<file path="src/rtl/round_key_sequencer.sv">
// round_key_sequencer: walks the eleven round keys produced by a key generator
// and presents them one at a time, registered, to a cipher datapath with a
// valid/ack handshake.
// Optional feature: define RKS_DECRYPT_EN to support descending key order
// (10..0) selected by the decrypt input. Without it, the order is always
// ascending (0..10) and decrypt is ignored.
module round_key_sequencer (
  input  logic         clk,
  input  logic         n_rst,
  input  logic         start,
  input  logic         decrypt,
  input  logic         generation_done,
  input  logic [127:0] round_key_0,
  input  logic [127:0] round_key_x,
  input  logic         key_ack,
  output logic [3:0]   read_addr,
  output logic [127:0] key_out,
  output logic         key_valid,
  output logic [3:0]   round_num,
  output logic         last_key,
  output logic         busy,
  output logic         seq_done
);

  typedef enum logic [2:0] {
    S_IDLE,
    S_WAIT_GEN,
    S_FETCH,
    S_PRESENT,
    S_DONE
  } state_e;

  localparam logic [3:0] IDX_LOW  = 4'd0;
  localparam logic [3:0] IDX_HIGH = 4'd10;

  state_e         state_q, state_d;
  logic [3:0]     idx_q, idx_d;
  logic [127:0]   key_q, key_d;
  logic           valid_q, valid_d;
  logic [3:0]     rnum_q, rnum_d;

  // Index bookkeeping that depends on the key order.
  logic [3:0]     start_idx;   // first index chosen from the decrypt input at start
  logic [3:0]     first_idx;   // first index of the sequence in progress
  logic [3:0]     final_idx;   // final index of the sequence in progress
  logic [3:0]     next_idx;    // index following idx_q in the sequence order

`ifdef RKS_DECRYPT_EN
  logic desc_q, desc_d;

  assign start_idx = decrypt ? IDX_HIGH : IDX_LOW;
  assign first_idx = desc_q  ? IDX_HIGH : IDX_LOW;
  assign final_idx = desc_q  ? IDX_LOW  : IDX_HIGH;
  assign next_idx  = desc_q  ? (idx_q - 4'd1) : (idx_q + 4'd1);

  // Order latch: captured with start, held for the whole sequence.
  always_ff @(posedge clk or negedge n_rst) begin
    if (!n_rst) desc_q <= 1'b0;
    else        desc_q <= desc_d;
  end
`else
  logic unused_decrypt;

  assign unused_decrypt = decrypt;
  assign start_idx      = IDX_LOW;
  assign first_idx      = IDX_LOW;
  assign final_idx      = IDX_HIGH;
  assign next_idx       = idx_q + 4'd1;
`endif

  // State and datapath registers.
  // NOTE: sequential state uses non-blocking assignments so every register
  // samples the pre-edge values regardless of statement order.
  always_ff @(posedge clk or negedge n_rst) begin
    if (!n_rst) begin
      state_q <= S_IDLE;
      idx_q   <= IDX_LOW;
      key_q   <= '0;
      valid_q <= 1'b0;
      rnum_q  <= '0;
    end else begin
      state_q <= state_d;
      idx_q   <= idx_d;
      key_q   <= key_d;
      valid_q <= valid_d;
      rnum_q  <= rnum_d;
    end
  end

  // Next-state and next-datapath logic.
  always_comb begin
    // NOTE: every signal gets a hold default first so no path leaves one
    // unassigned, which would otherwise infer a latch.
    state_d = state_q;
    idx_d   = idx_q;
    key_d   = key_q;
    valid_d = valid_q;
    rnum_d  = rnum_q;
`ifdef RKS_DECRYPT_EN
    desc_d  = desc_q;
`endif
    unique case (state_q)
      S_IDLE: begin
        if (start) begin
`ifdef RKS_DECRYPT_EN
          desc_d  = decrypt;
`endif
          idx_d   = start_idx;
          state_d = generation_done ? S_FETCH : S_WAIT_GEN;
        end
      end
      S_WAIT_GEN: begin
        if (generation_done) state_d = S_FETCH;
      end
      S_FETCH: begin
        if (!generation_done) begin
          // Keys vanished under us: restart the sequence from the top.
          idx_d   = first_idx;
          state_d = S_WAIT_GEN;
        end else begin
          key_d   = (idx_q == IDX_LOW) ? round_key_0 : round_key_x;
          valid_d = 1'b1;
          rnum_d  = idx_q;
          state_d = S_PRESENT;
        end
      end
      S_PRESENT: begin
        if (!generation_done) begin
          valid_d = 1'b0;
          idx_d   = first_idx;
          state_d = S_WAIT_GEN;
        end else if (key_ack) begin
          valid_d = 1'b0;
          if (idx_q == final_idx) begin
            state_d = S_DONE;
          end else begin
            idx_d   = next_idx;
            state_d = S_FETCH;
          end
        end
      end
      S_DONE: begin
        state_d = S_IDLE;
      end
      default: begin
        state_d = S_IDLE;
      end
    endcase
  end

  // Moore outputs decoded from the state and output registers.
  always_comb begin
    busy      = (state_q != S_IDLE);
    seq_done  = (state_q == S_DONE);
    read_addr = (state_q == S_IDLE) ? 4'd0 : idx_q;
    last_key  = valid_q && (rnum_q == final_idx);
  end

  assign key_out   = key_q;
  assign key_valid = valid_q;
  assign round_num = rnum_q;

endmodule
</file>
<file path="config.mk">
export PLATFORM = asap7
export DESIGN_NAME = round_key_sequencer
export DESIGN_NICKNAME = d
export VERILOG_FILES = /design/src/rtl/round_key_sequencer.sv
export SDC_FILE = /design/constraint.sdc
export NUM_CORES = 1
export LEC_CHECK = 0
export ABC_AREA = 1
export BUFFER_PORTS_ARGS = -buffer_cell BUFx2_ASAP7_75t_R
export CAP_MARGIN = 40
export CORE_MARGIN = 1.5
export CORE_UTILIZATION = 51
export CORNER = BC
export DETAILED_ROUTE_END_ITERATION = 10
export GPL_ROUTABILITY_DRIVEN = 0
export GPL_TIMING_DRIVEN = 0
export PLACE_DENSITY = 0.83
export RECOVER_POWER = 25
export REMOVE_ABC_BUFFERS = 1
export SLEW_MARGIN = 10
export SYNTH_ARGS = -nofsm -noshare
export SYNTH_HDL_FRONTEND = slang
export SYNTH_SLANG_ARGS = --single-unit
</file>
<file path="constraint.sdc">
# times in ps, capacitances in fF
create_clock -name clk -period 220 [get_ports clk]
set_clock_uncertainty 5 [all_clocks]
set_input_delay 11 -clock clk [delete_from_list [all_inputs] [get_ports clk]]
set_output_delay 11 -clock clk [all_outputs]
set_load 3 [all_outputs]
</file>
==> out/metrics.csv, run 1 <==
stage;metric;value;unit
drt;initialDrtViolationCount;268;
synth;ys_warn_count;1;
worst_setup_path;reg2reg_setup_slack;0.7;ps
cts;clock_latency;62;ps
cts;cts-root-buf;BUFx4;
grt;overflow;0;
grt;grt_max_degree;54;
final_layout;layout-drive-gt1-share;60.5;%
drt;drcViolationCount;0;
synth;yosys_register_bits;140;
sta;setup_tns;0;ps
drt;first_pass_iters;4;
cts;path_clk_slew;12;ps
status;violations;negative hold slack;
worst_setup_path;critPathMaxFanout;15;
die;die_w;18.7;microns
synth;synthCells;932;
cts;htreeDepth;4;
cts;cts_buffers;17;
sta;tightestPinTransition;202;ps
die;die_area;350;sq um
drt;finalWirelength;5790;microns
run;maxCapViolCount;0;
die;io_pins;402;
drt;antenna_left;0;
cts;clock_path_buffers;2;
pwr;p_leak;125;nW
worst_setup_path;worstPathRequired;262;ps
sta;min_period;219;ps
sta;rsz0062_at_grt;yes;
status;status;complete, but fails checks;
sta;setup_viol_count_final;0;
final_layout;num-fill-cells;627;
pwr;irDropWorstVdd;13.2;mV
die;start_util;52.1;%
final_layout;area_growth;74.7;%
cts;cts_tree;done;
sta;hold_slack;-31.2;ps
sta;fmax;4.56;GHz
cts;cts.sinks;140;
synth;synth_cell_type_count;29;
sta;maxSlewViolCount;0;
worst_setup_path;slowest_delay;55;ps
synth;synth_area_per_cell;0.135;sq um
worst_setup_path;cpMostUsedCell;INVx6;
sta;relSlewSlack;37.0;%
final_layout;diodes;0;
worst_setup_path;arrival;261;ps
worst_setup_path;path_cells;INVx6 > NAND3x2 > NOR2x2 > BUFx6f > INVx6 > BUFx3 > BUFx8 > AOI22x1;
worst_setup_path;criticalPathCategory;register to register;
die;dieHeight;18.7;microns
drt;vias_per_cell;6.63;
synth;ys_seq_area_share;42.2;%
drt;vias;15300;
synth;syn-cell-area;126;sq um
worst_setup_path;cp_slowest_cell;DFFASRHQNx1;
worst_setup_path;worstSetupStartpointType;register;
die;fp.coreArea;241;sq um
place;dpl.hpwl;2620;microns
drt;post_drt_wl_per_cell;2.51;microns
place;io_buffers;400;
sta;hold_violations;109;
final_layout;multiInputGateArea;51.2;sq um
grt;grt_pass1_vias;11500;
die;num_rows;57;
worst_setup_path;critPathCaptureType;register;
final_layout;nets;2443;
grt;grtUsageTotal;13.5;%
pwr;p_total;6.92;mW
final_layout;seqCellArea;53.1;sq um
grt;grt_pass1_wl;5990;microns
hold_path;hp-class;primary input to register;
sta;fin_crit_sh;99.7;%
final_layout;fin_util;91.1;%
pwr;power_density;31500;mW/mm^2
-- sequential cells by signal, summed over array words and instances (netlist names) --
register / cells
key_valid: 1
idx_q: 4
key_out: 128
round_num: 4
state_q: 3
-- cell usage after synthesis, drive strengths merged --
| cell | number | area share [%] |
|---|---|---|
| NAND3 | 7 | 1.1 |
| TIEHI | 1 | 0.035 |
| INV | 276 | 9.7 |
| OAI21 | 10 | 0.93 |
| AND5 | 1 | 0.093 |
| OA21 | 129 | 10 |
| XOR2 | 1 | 0.13 |
| AOI21 | 4 | 0.37 |
| AND2 | 2 | 0.14 |
| AND4 | 2 | 0.17 |
| NOR2 | 21 | 1.7 |
| XNOR2 | 1 | 0.13 |
| AO21 | 7 | 0.49 |
| NOR3 | 1 | 0.13 |
| BUF | 60 | 7.4 |
| NAND2 | 140 | 9.8 |
| AND3 | 1 | 0.070 |
| DFFASRHQN | 140 | 42 |
| AOI22 | 128 | 15 |
-- power by group --
group / switching (mW) / total (mW) / internal, mW
clock network: 0.446 / 0.980 / 0.534
registers: 0.400 / 2.04 / 1.64
logic: 2.08 / 3.90 / 1.82
total: 2.92 / 6.92 / 4.00
-- final cells by class --
class | instances | share of cell area (%)
Multi-Input combinational cell | 457 | 23.3
Sequential cell | 140 | 24.2
Clock buffer | 21 | 1.81
Clock inverter | 11 | 0.551
Timing Repair Buffer | 1149 | 40.3
Tap cell | 114 | 1.51
Inverter | 276 | 5.57
Tie cell | 140 | 2.79
-- per-layer routing --
layer | wire length, microns | track usage, % | share of wire (%) | vias to the layer above
M2 | 1390 | 26.2 | 24 | 7698
M5 | 497 | 6.67 | 8.6 | 12
M6 | 4 | 0.0355 | 0.069 | 8
M3 | 2960 | 27.6 | 51 | 1916
M1 | - | - | - | 5252
M7 | 10 | 0.0815 | 0.17 | -
M4 | 923 | 5.98 | 16 | 417
-- stage by stage --
| step | instance area (sq um) | setup WS, ps | hold WS, ps | instances |
|---|---|---|---|---|
| after floorplan | 122 | -349 | -10.9 | 1011 |
| after detailed placement | 160 | -84.9 | 22.7 | 1540 |
| final | 220 | 0.726 | -31.2 | 2308 |
| after CTS | 190 | 1.47 | -41.8 | 1909 |
| after global routing | 220 | -4.35 | -33.0 | 2308 |
| after global placement | 155 | -509 | 22.8 | 1525 |
-- path summary, 6_finish.rpt --
check                                             start                        to  cells past startpoint
max in group asynchronous                         n_rst   key_out[39]$_DFFE_PN0P_                      6
min in group asynchronous                         n_rst   key_out[63]$_DFFE_PN0P_                      5
worst max register to register   state_q[1]$_DFFE_PN0P_  key_out[111]$_DFFE_PN0P_                      8
worst min-delay path                   round_key_x[126]  key_out[126]$_DFFE_PN0P_                      4
worst min register to register  key_out[56]$_DFFE_PN0P_   key_out[56]$_DFFE_PN0P_                      1
worst max-delay path             state_q[1]$_DFFE_PN0P_  key_out[111]$_DFFE_PN0P_                      8
-- worst max-delay path: cells and delay by family (launching register included) --
kind / cells / cell delay (ps)
buf+inv: 5 / 97
flops: 1 / 55
simple gates: 2 / 25
compound gates: 1 / 14
-- cells by family after synthesis --
kind of cell / count (synthesis) / share of synthesized area (%)
AOI/OAI and AO/OA: 278 / 27.1
other: 1 / 0.0348
buffers and inverters: 336 / 17.1
DFF: 140 / 42.2
and+or+nand+nor: 175 / 13.2
xor gates and xnor gates: 2 / 0.255
-- cells in the final DEF, fill, tap and decap left out, types with 5 or more instances in the layout --
master / synthesis / routed
DFFASRHQNx1: 140 / 140
NAND3x1: 5 / 5
OAI21x1: 10 / 10
NOR2x1: 16 / 17
AOI22x1: 128 / 128
NOR2x2: 5 / 5
BUFx3: 19 / 22
TIEHIx1: 1 / 140
OA21x2: 129 / 129
INVx1: 273 / 273
AO21x1: 7 / 7
BUFx2: 1 / 1106
BUFx10: 0 / 17
NAND2x1: 138 / 138
BUFx16f: 0 / 13
-- repair_timing --
action | in CTS | in global routing
hold buffers | 320 | 386
resized for setup | 3 | 11
hold endpoints to repair | 175 | 136
setup endpoints to repair | 139 | 84
pin swaps | 1 | 3
cloned | 4 | 4
setup buffers | 13 | 9
Power figures use the tool's default switching activity.
==> run 2, diff against run 1 <==
==> constraint.sdc (replaced) <==
# times in ps, capacitances in fF
create_clock -name clk -period 220 [get_ports clk]
set_clock_uncertainty 5 [all_clocks]
set_input_delay 33 -clock clk [delete_from_list [all_inputs] [get_ports clk]]
set_output_delay 33 -clock clk [all_outputs]
set_load 3 [all_outputs]
==> out/metrics.csv, run 2 (synthesis results as in run 1) <==
stage;metric;value;unit
status;status;complete, but fails checks;
status;violations;negative setup slack;
worst_setup_path;critPathMaxFanout;26;
worst_setup_path;rr_endpoint;key_out[11]$_DFFE_PN0P_;
worst_setup_path;reg2reg_setup_slack;-0.4;ps
sta;rsz0062_at_grt;yes;
die;start_util;52.1;%
place;io_buffers;400;
drt;post_drt_wl_per_cell;2.31;microns
drt;m3_length;2370;microns
drt;dr_wl_m4;715;microns
final_layout;diodes;0;
sta;hold_violations;0;
drt;first_pass_iters;4;
drt;wl_m2;1260;microns
grt;grt_pass1_wl;6090;microns
grt;use_m3;27.7;%
worst_setup_path;worstSetupStartpointType;register;
drt;antenna_left;0;
grt;grt_pass1_vias;11900;
place;dpl.hpwl;2620;microns
drt;finalWirelength;4720;microns
drt;vias;13300;
place;place_inst;1540;
sta;worst_slack;-0.391;ps
grt;use_m2;26.6;%
drt;vias_per_cell;6.50;
worst_setup_path;r2r_start;state_q[1]$_DFFE_PN0P_;
hold_path;hp-class;primary input to register;
worst_setup_path;reg2reg_depth;8;
final_layout;layout-drive-gt1-share;55.1;%
final_layout;num-fill-cells;807;
final_layout;fin_cells;2044;
die;io_pins;402;
pwr;p_leak;115;nW
die;num_rows;57;
sta;fin_crit_sh;100;%
cts;clock_latency;62;ps
sta;setup_viol_count_final;2;
worst_setup_path;criticalPathCategory;register to register;
die;dieHeight;18.7;microns
pwr;p_total;6.66;mW
cts;clock_path_buffers;2;
pwr;power_density;33100;mW/mm^2
cts;cts_buffers;17;
drt;initialDrtViolationCount;220;
run;maxCapViolCount;0;
die;die_area;350;sq um
final_layout;nets;2179;
final_layout;largest_reg_flops;128;
cts;cts-root-buf;BUFx4;
drt;drcViolationCount;0;
final_layout;area_growth;59.9;%
grt;grt_max_degree;54;
worst_setup_path;worstPathRequired;261;ps
cts;cts_tree;done;
hold_path;min-delay-start;round_key_x[107];
sta;relSlewSlack;29.0;%
grt;grt_busiest_layer;M3;
grt;grt_use_m4;5.76;%
cts;path_clk_slew;13;ps
cts;cts.sinks;140;
pwr;irDropWorstVdd;13.7;mV
final_layout;layout_commonest_cell;BUFx2;
sta;min_period;220;ps
place;preCtsSetupSlack;-84.9;ps
worst_setup_path;arrival;261;ps
sta;maxSlewViolCount;0;
hold_path;min_path_cells;5;
cts;htreeDepth;4;
worst_setup_path;critPathCaptureType;register;
die;fp.coreArea;241;sq um
grt;grtUsageTotal;13.6;%
final_layout;layout_common_cells;BUFx2 (833), INVx1 (272), DFFASRHQNx1 (140), TIEHIx1 (140), NAND2x1 (138);
hold_path;holdPathEnd;key_out[107]$_DFFE_PN0P_;
die;die_w;18.7;microns
sta;tightestPinTransition;227;ps
sta;fmax;4.54;GHz
grt;overflow;0;
[run 2: cell types whose count changed in the layout (fill, tap and decap cells not counted), sizes merged]
| cell | delta |
|---|---|
| BUF | -264 |
[run 2: power by group]
group          total, mW  internal [mW]  switching, mW
Sequential          2.02           1.64          0.375
Clock              0.964          0.533          0.431
Combinational       3.68           1.72           1.96
Total               6.66           3.89           2.77
[run 2: layout make-up]
type                    count  area (sq um)  area share (%)
flip-flops and latches    140          53.1            26.4
well taps                 114          3.32            1.65
inverters                 276          12.3            6.10
repair buffers            885          69.7            34.7
multi-input cells         457          51.2            25.5
clock inverters            11          1.21           0.602
tie cells                 140          6.12            3.05
clock buffers              21          3.98            1.98
[run 2: routing by layer]
metal	vias to the layer above	part of all wire, %
M5	0	7.8
M7	-	0
M4	298	15
M6	0	0
M3	1466	50
M2	6796	27
M1	4724	-
[run 2: worst max path at each step]
stage | startpoint | to | slack (ps) | cells after the start
2_1_floorplan | state_q[2]$_DFFE_PN0P_ | key_out[0]$_DFFE_PN0P_ | -349 | 4
3_3_place_gp | state_q[2]$_DFFE_PN0P_ | key_out[73]$_DFFE_PN0P_ | -509 | 4
3_5_place_dp | state_q[2]$_DFFE_PN0P_ | key_out[34]$_DFFE_PN0P_ | -85 | 6
4_1_cts | state_q[0]$_DFFE_PN0P_ | read_addr[3] | -1 | 5
5_1_grt | state_q[2]$_DFFE_PN0P_ | read_addr[3] | -5 | 5
6_report | state_q[1]$_DFFE_PN0P_ | key_out[11]$_DFFE_PN0P_ | -0.4 | 8
[run 2: timing repair]
| item | CTS | global route |
|---|---|---|
| resized for setup | 15 | 11 |
| setup buffers | 16 | 12 |
| hold buffers | 320 | 115 |
| pin swaps | 5 | 5 |
| setup endpoints to repair | 140 | 100 |
| hold endpoints to repair | 170 | 96 |
| cloned | 4 | 5 |
[run 2: through the flow]
stage,utilization [%],TNS [ps],area (sq um),hold slack [ps]
6_report,83.4,-0.653,201,2.31
4_1_cts,79.1,-3.05,191,-12.5
2_1_floorplan,-,-44891,122,11.1
3_5_place_dp,66.3,-7151,160,34.2
3_3_place_gp,64.3,-63656,155,34.1
5_1_grt,83.4,-21.3,201,0.383
[run 2: critical path: stages, from the launching register on]
cell         delay [ps]
DFFASRHQNx1          55
INVx6                11
NAND3x2              19
NOR2x2               11
BUFx6f               17
BUFx16f              16
BUFx12f              24
OA21x2               17
AOI22x1              11
==> run 3, diff against run 2 <==
- CELL_PAD_IN_SITES_DETAIL_PLACEMENT: default -> 0
- CELL_PAD_IN_SITES_GLOBAL_PLACEMENT: default -> 1
- CORE_UTILIZATION: 51 -> 38
- PLACE_DENSITY: 0.83 -> default
- PLACE_DENSITY_LB_ADDON: default -> 0.1
==> out/metrics.csv, run 3 (synthesis results as in run 1) <==
stage;metric;value;unit
status;status;complete, but fails checks;
status;violations;negative setup slack;
die;fp.coreArea;323;sq um
sta;fin_crit_sh;101;%
worst_setup_path;critPathMaxFanout;40;
sta;maxSlewViolCount;0;
sta;tightestPinTransition;230;ps
final_layout;layout-drive-gt1-share;56.1;%
grt;overflow;0;
sta;rsz0062_at_grt;yes;
drt;initialDrtViolationCount;183;
die;die_area;449;sq um
cts;clock_path_buffers;2;
final_layout;nets;2221;
final_layout;largest_reg_flops;128;
worst_setup_path;critPathTopFamily;buffers and inverters;
cts;cts-root-buf;BUFx4;
final_layout;fin_area;205;sq um
sta;min_period;222;ps
worst_setup_path;path_buf_inv;4;
place;place_inst;1561;
worst_setup_path;cpMostUsedCell;BUFx6f;
die;die_w;21.2;microns
die;io_pins;402;
sta;setup_viol_count_final;11;
sta;fmax;4.50;GHz
drt;drcViolationCount;0;
die;num_rows;66;
place;io_buffers;400;
cts;cts_tree;done;
drt;vias_per_cell;5.85;
pwr;power_density;32000;mW/mm^2
final_layout;fin_cells;2101;
sta;setup_tns;-13.9;ps
place;preCtsSetupSlack;-66.9;ps
final_layout;fin_util;63.3;%
final_layout;layout_common_cells;BUFx2 (874), INVx1 (272), DFFASRHQNx1 (140), TIEHIx1 (140), NAND2x1 (138);
drt;vias;12300;
die;start_util;38.9;%
drt;post_drt_wl_per_cell;1.90;microns
sta;relSlewSlack;28.0;%
drt;first_pass_iters;4;
sta;worst_slack;-2.23;ps
final_layout;diodes;0;
final_layout;layout_commonest_cell;BUFx2;
final_layout;area_growth;62.8;%
cts;cts_buffers;17;
sta;hold_slack;1.14;ps
grt;grt_pass1_vias;10900;
grt;grt_max_degree;59;
place;dpl.hpwl;2750;microns
drt;antenna_left;0;
hold_path;hp-class;primary input to register;
cts;cts.sinks;140;
place;post_dp_cell_area;161;sq um
sta;hold_violations;0;
worst_setup_path;worstSetupStartpointType;register;
pwr;irDropWorstVdd;8.44;mV
grt;grtUsageTotal;10.0;%
drt;finalWirelength;3990;microns
worst_setup_path;worstPathRequired;262;ps
worst_setup_path;path_cells;INVx6 > BUFx6f > NAND3x2 > NOR2x2 > BUFx6f > BUFx16f > OA21x2 > AOI22x1;
die;dieHeight;21.2;microns
cts;htreeDepth;4;
cts;clock_latency;63;ps
worst_setup_path;cp_slowest_cell;DFFASRHQNx1;
worst_setup_path;slowest_delay;55;ps
run;maxCapViolCount;0;
cts;path_clk_slew;11;ps
worst_setup_path;arrival;264;ps
pwr;p_total;6.54;mW
pwr;p_leak;117;nW
worst_setup_path;critPathCaptureType;register;
worst_setup_path;criticalPathCategory;register to register;
grt;grt_pass1_wl;5820;microns
[run 3: cell types whose count changed in the layout (fill, tap and decap cells not counted), moves of 2 or more]
cell   delta
BUFx8     +6
INVx4     -2
INVx5     -3
INVx3     -2
BUFx2    +41
[run 3: cell type report]
type | instances | area, sq um
timing repair inverter | 1 | 0.117
clock buffer | 25 | 4.74
tie | 140 | 6.12
sequential | 140 | 53.1
fill | 1841 | 119
clock inverter | 4 | 0.335
timing repair buffer | 928 | 72.8
inverter | 276 | 12.6
tap | 132 | 3.85
multi-input combinational | 455 | 51.0
[run 3: timing repair]
action / CTS / global route
gates cloned: 2 / 5
endpoints found under the setup margin: 138 / 127
hold endpoints to repair: 181 / 102
pin swaps: 1 / 14
resized for setup: 12 / 13
setup buffers: 9 / 19
hold buffers: 322 / 154
[run 3: worst register-to-register path, stage delays in order (launching register included)]
cell	delay, ps
DFFASRHQNx1	55
INVx6	9
BUFx6f	15
NAND3x2	13
NOR2x2	16
BUFx6f	23
BUFx16f	21
OA21x2	42
AOI22x1	10
[run 3: path summary, 6_finish.rpt]
kind                                                from                       end  slack [ps]  cells after the start
worst min register to register  key_out[101]$_DFFE_PN0P_  key_out[101]$_DFFE_PN0P_          35                      1
max in group asynchronous                          n_rst  key_out[111]$_DFFE_PN0P_          79                      4
worst min-delay path                    round_key_x[121]  key_out[121]$_DFFE_PN0P_           1                      5
worst max register to register    state_q[1]$_DFFE_PN0P_    key_out[1]$_DFFE_PN0P_          -2                      8
worst max-delay path              state_q[1]$_DFFE_PN0P_    key_out[1]$_DFFE_PN0P_          -2                      8
min in group asynchronous                          n_rst   key_out[61]$_DFFE_PN0P_           9                      3
[run 3: power breakdown]
| part | total, mW | leakage (nW) | switching [mW] | internal, mW |
|---|---|---|---|---|
| Clock | 0.988 | 4.68 | 0.385 | 0.603 |
| Sequential | 1.99 | 17.1 | 0.342 | 1.64 |
| Combinational | 3.57 | 94.9 | 1.86 | 1.70 |
[run 3: routing by layer]
metal  global-route usage (%)  routed length (microns)  share of wire (%)
M2                       21.5                     1440                 36
M3                       17.9                     1820                 46
M4                       4.46                      421                 11
M5                       6.10                      305                7.7
M6                          0                        0                  0
M7                          0                        0                  0
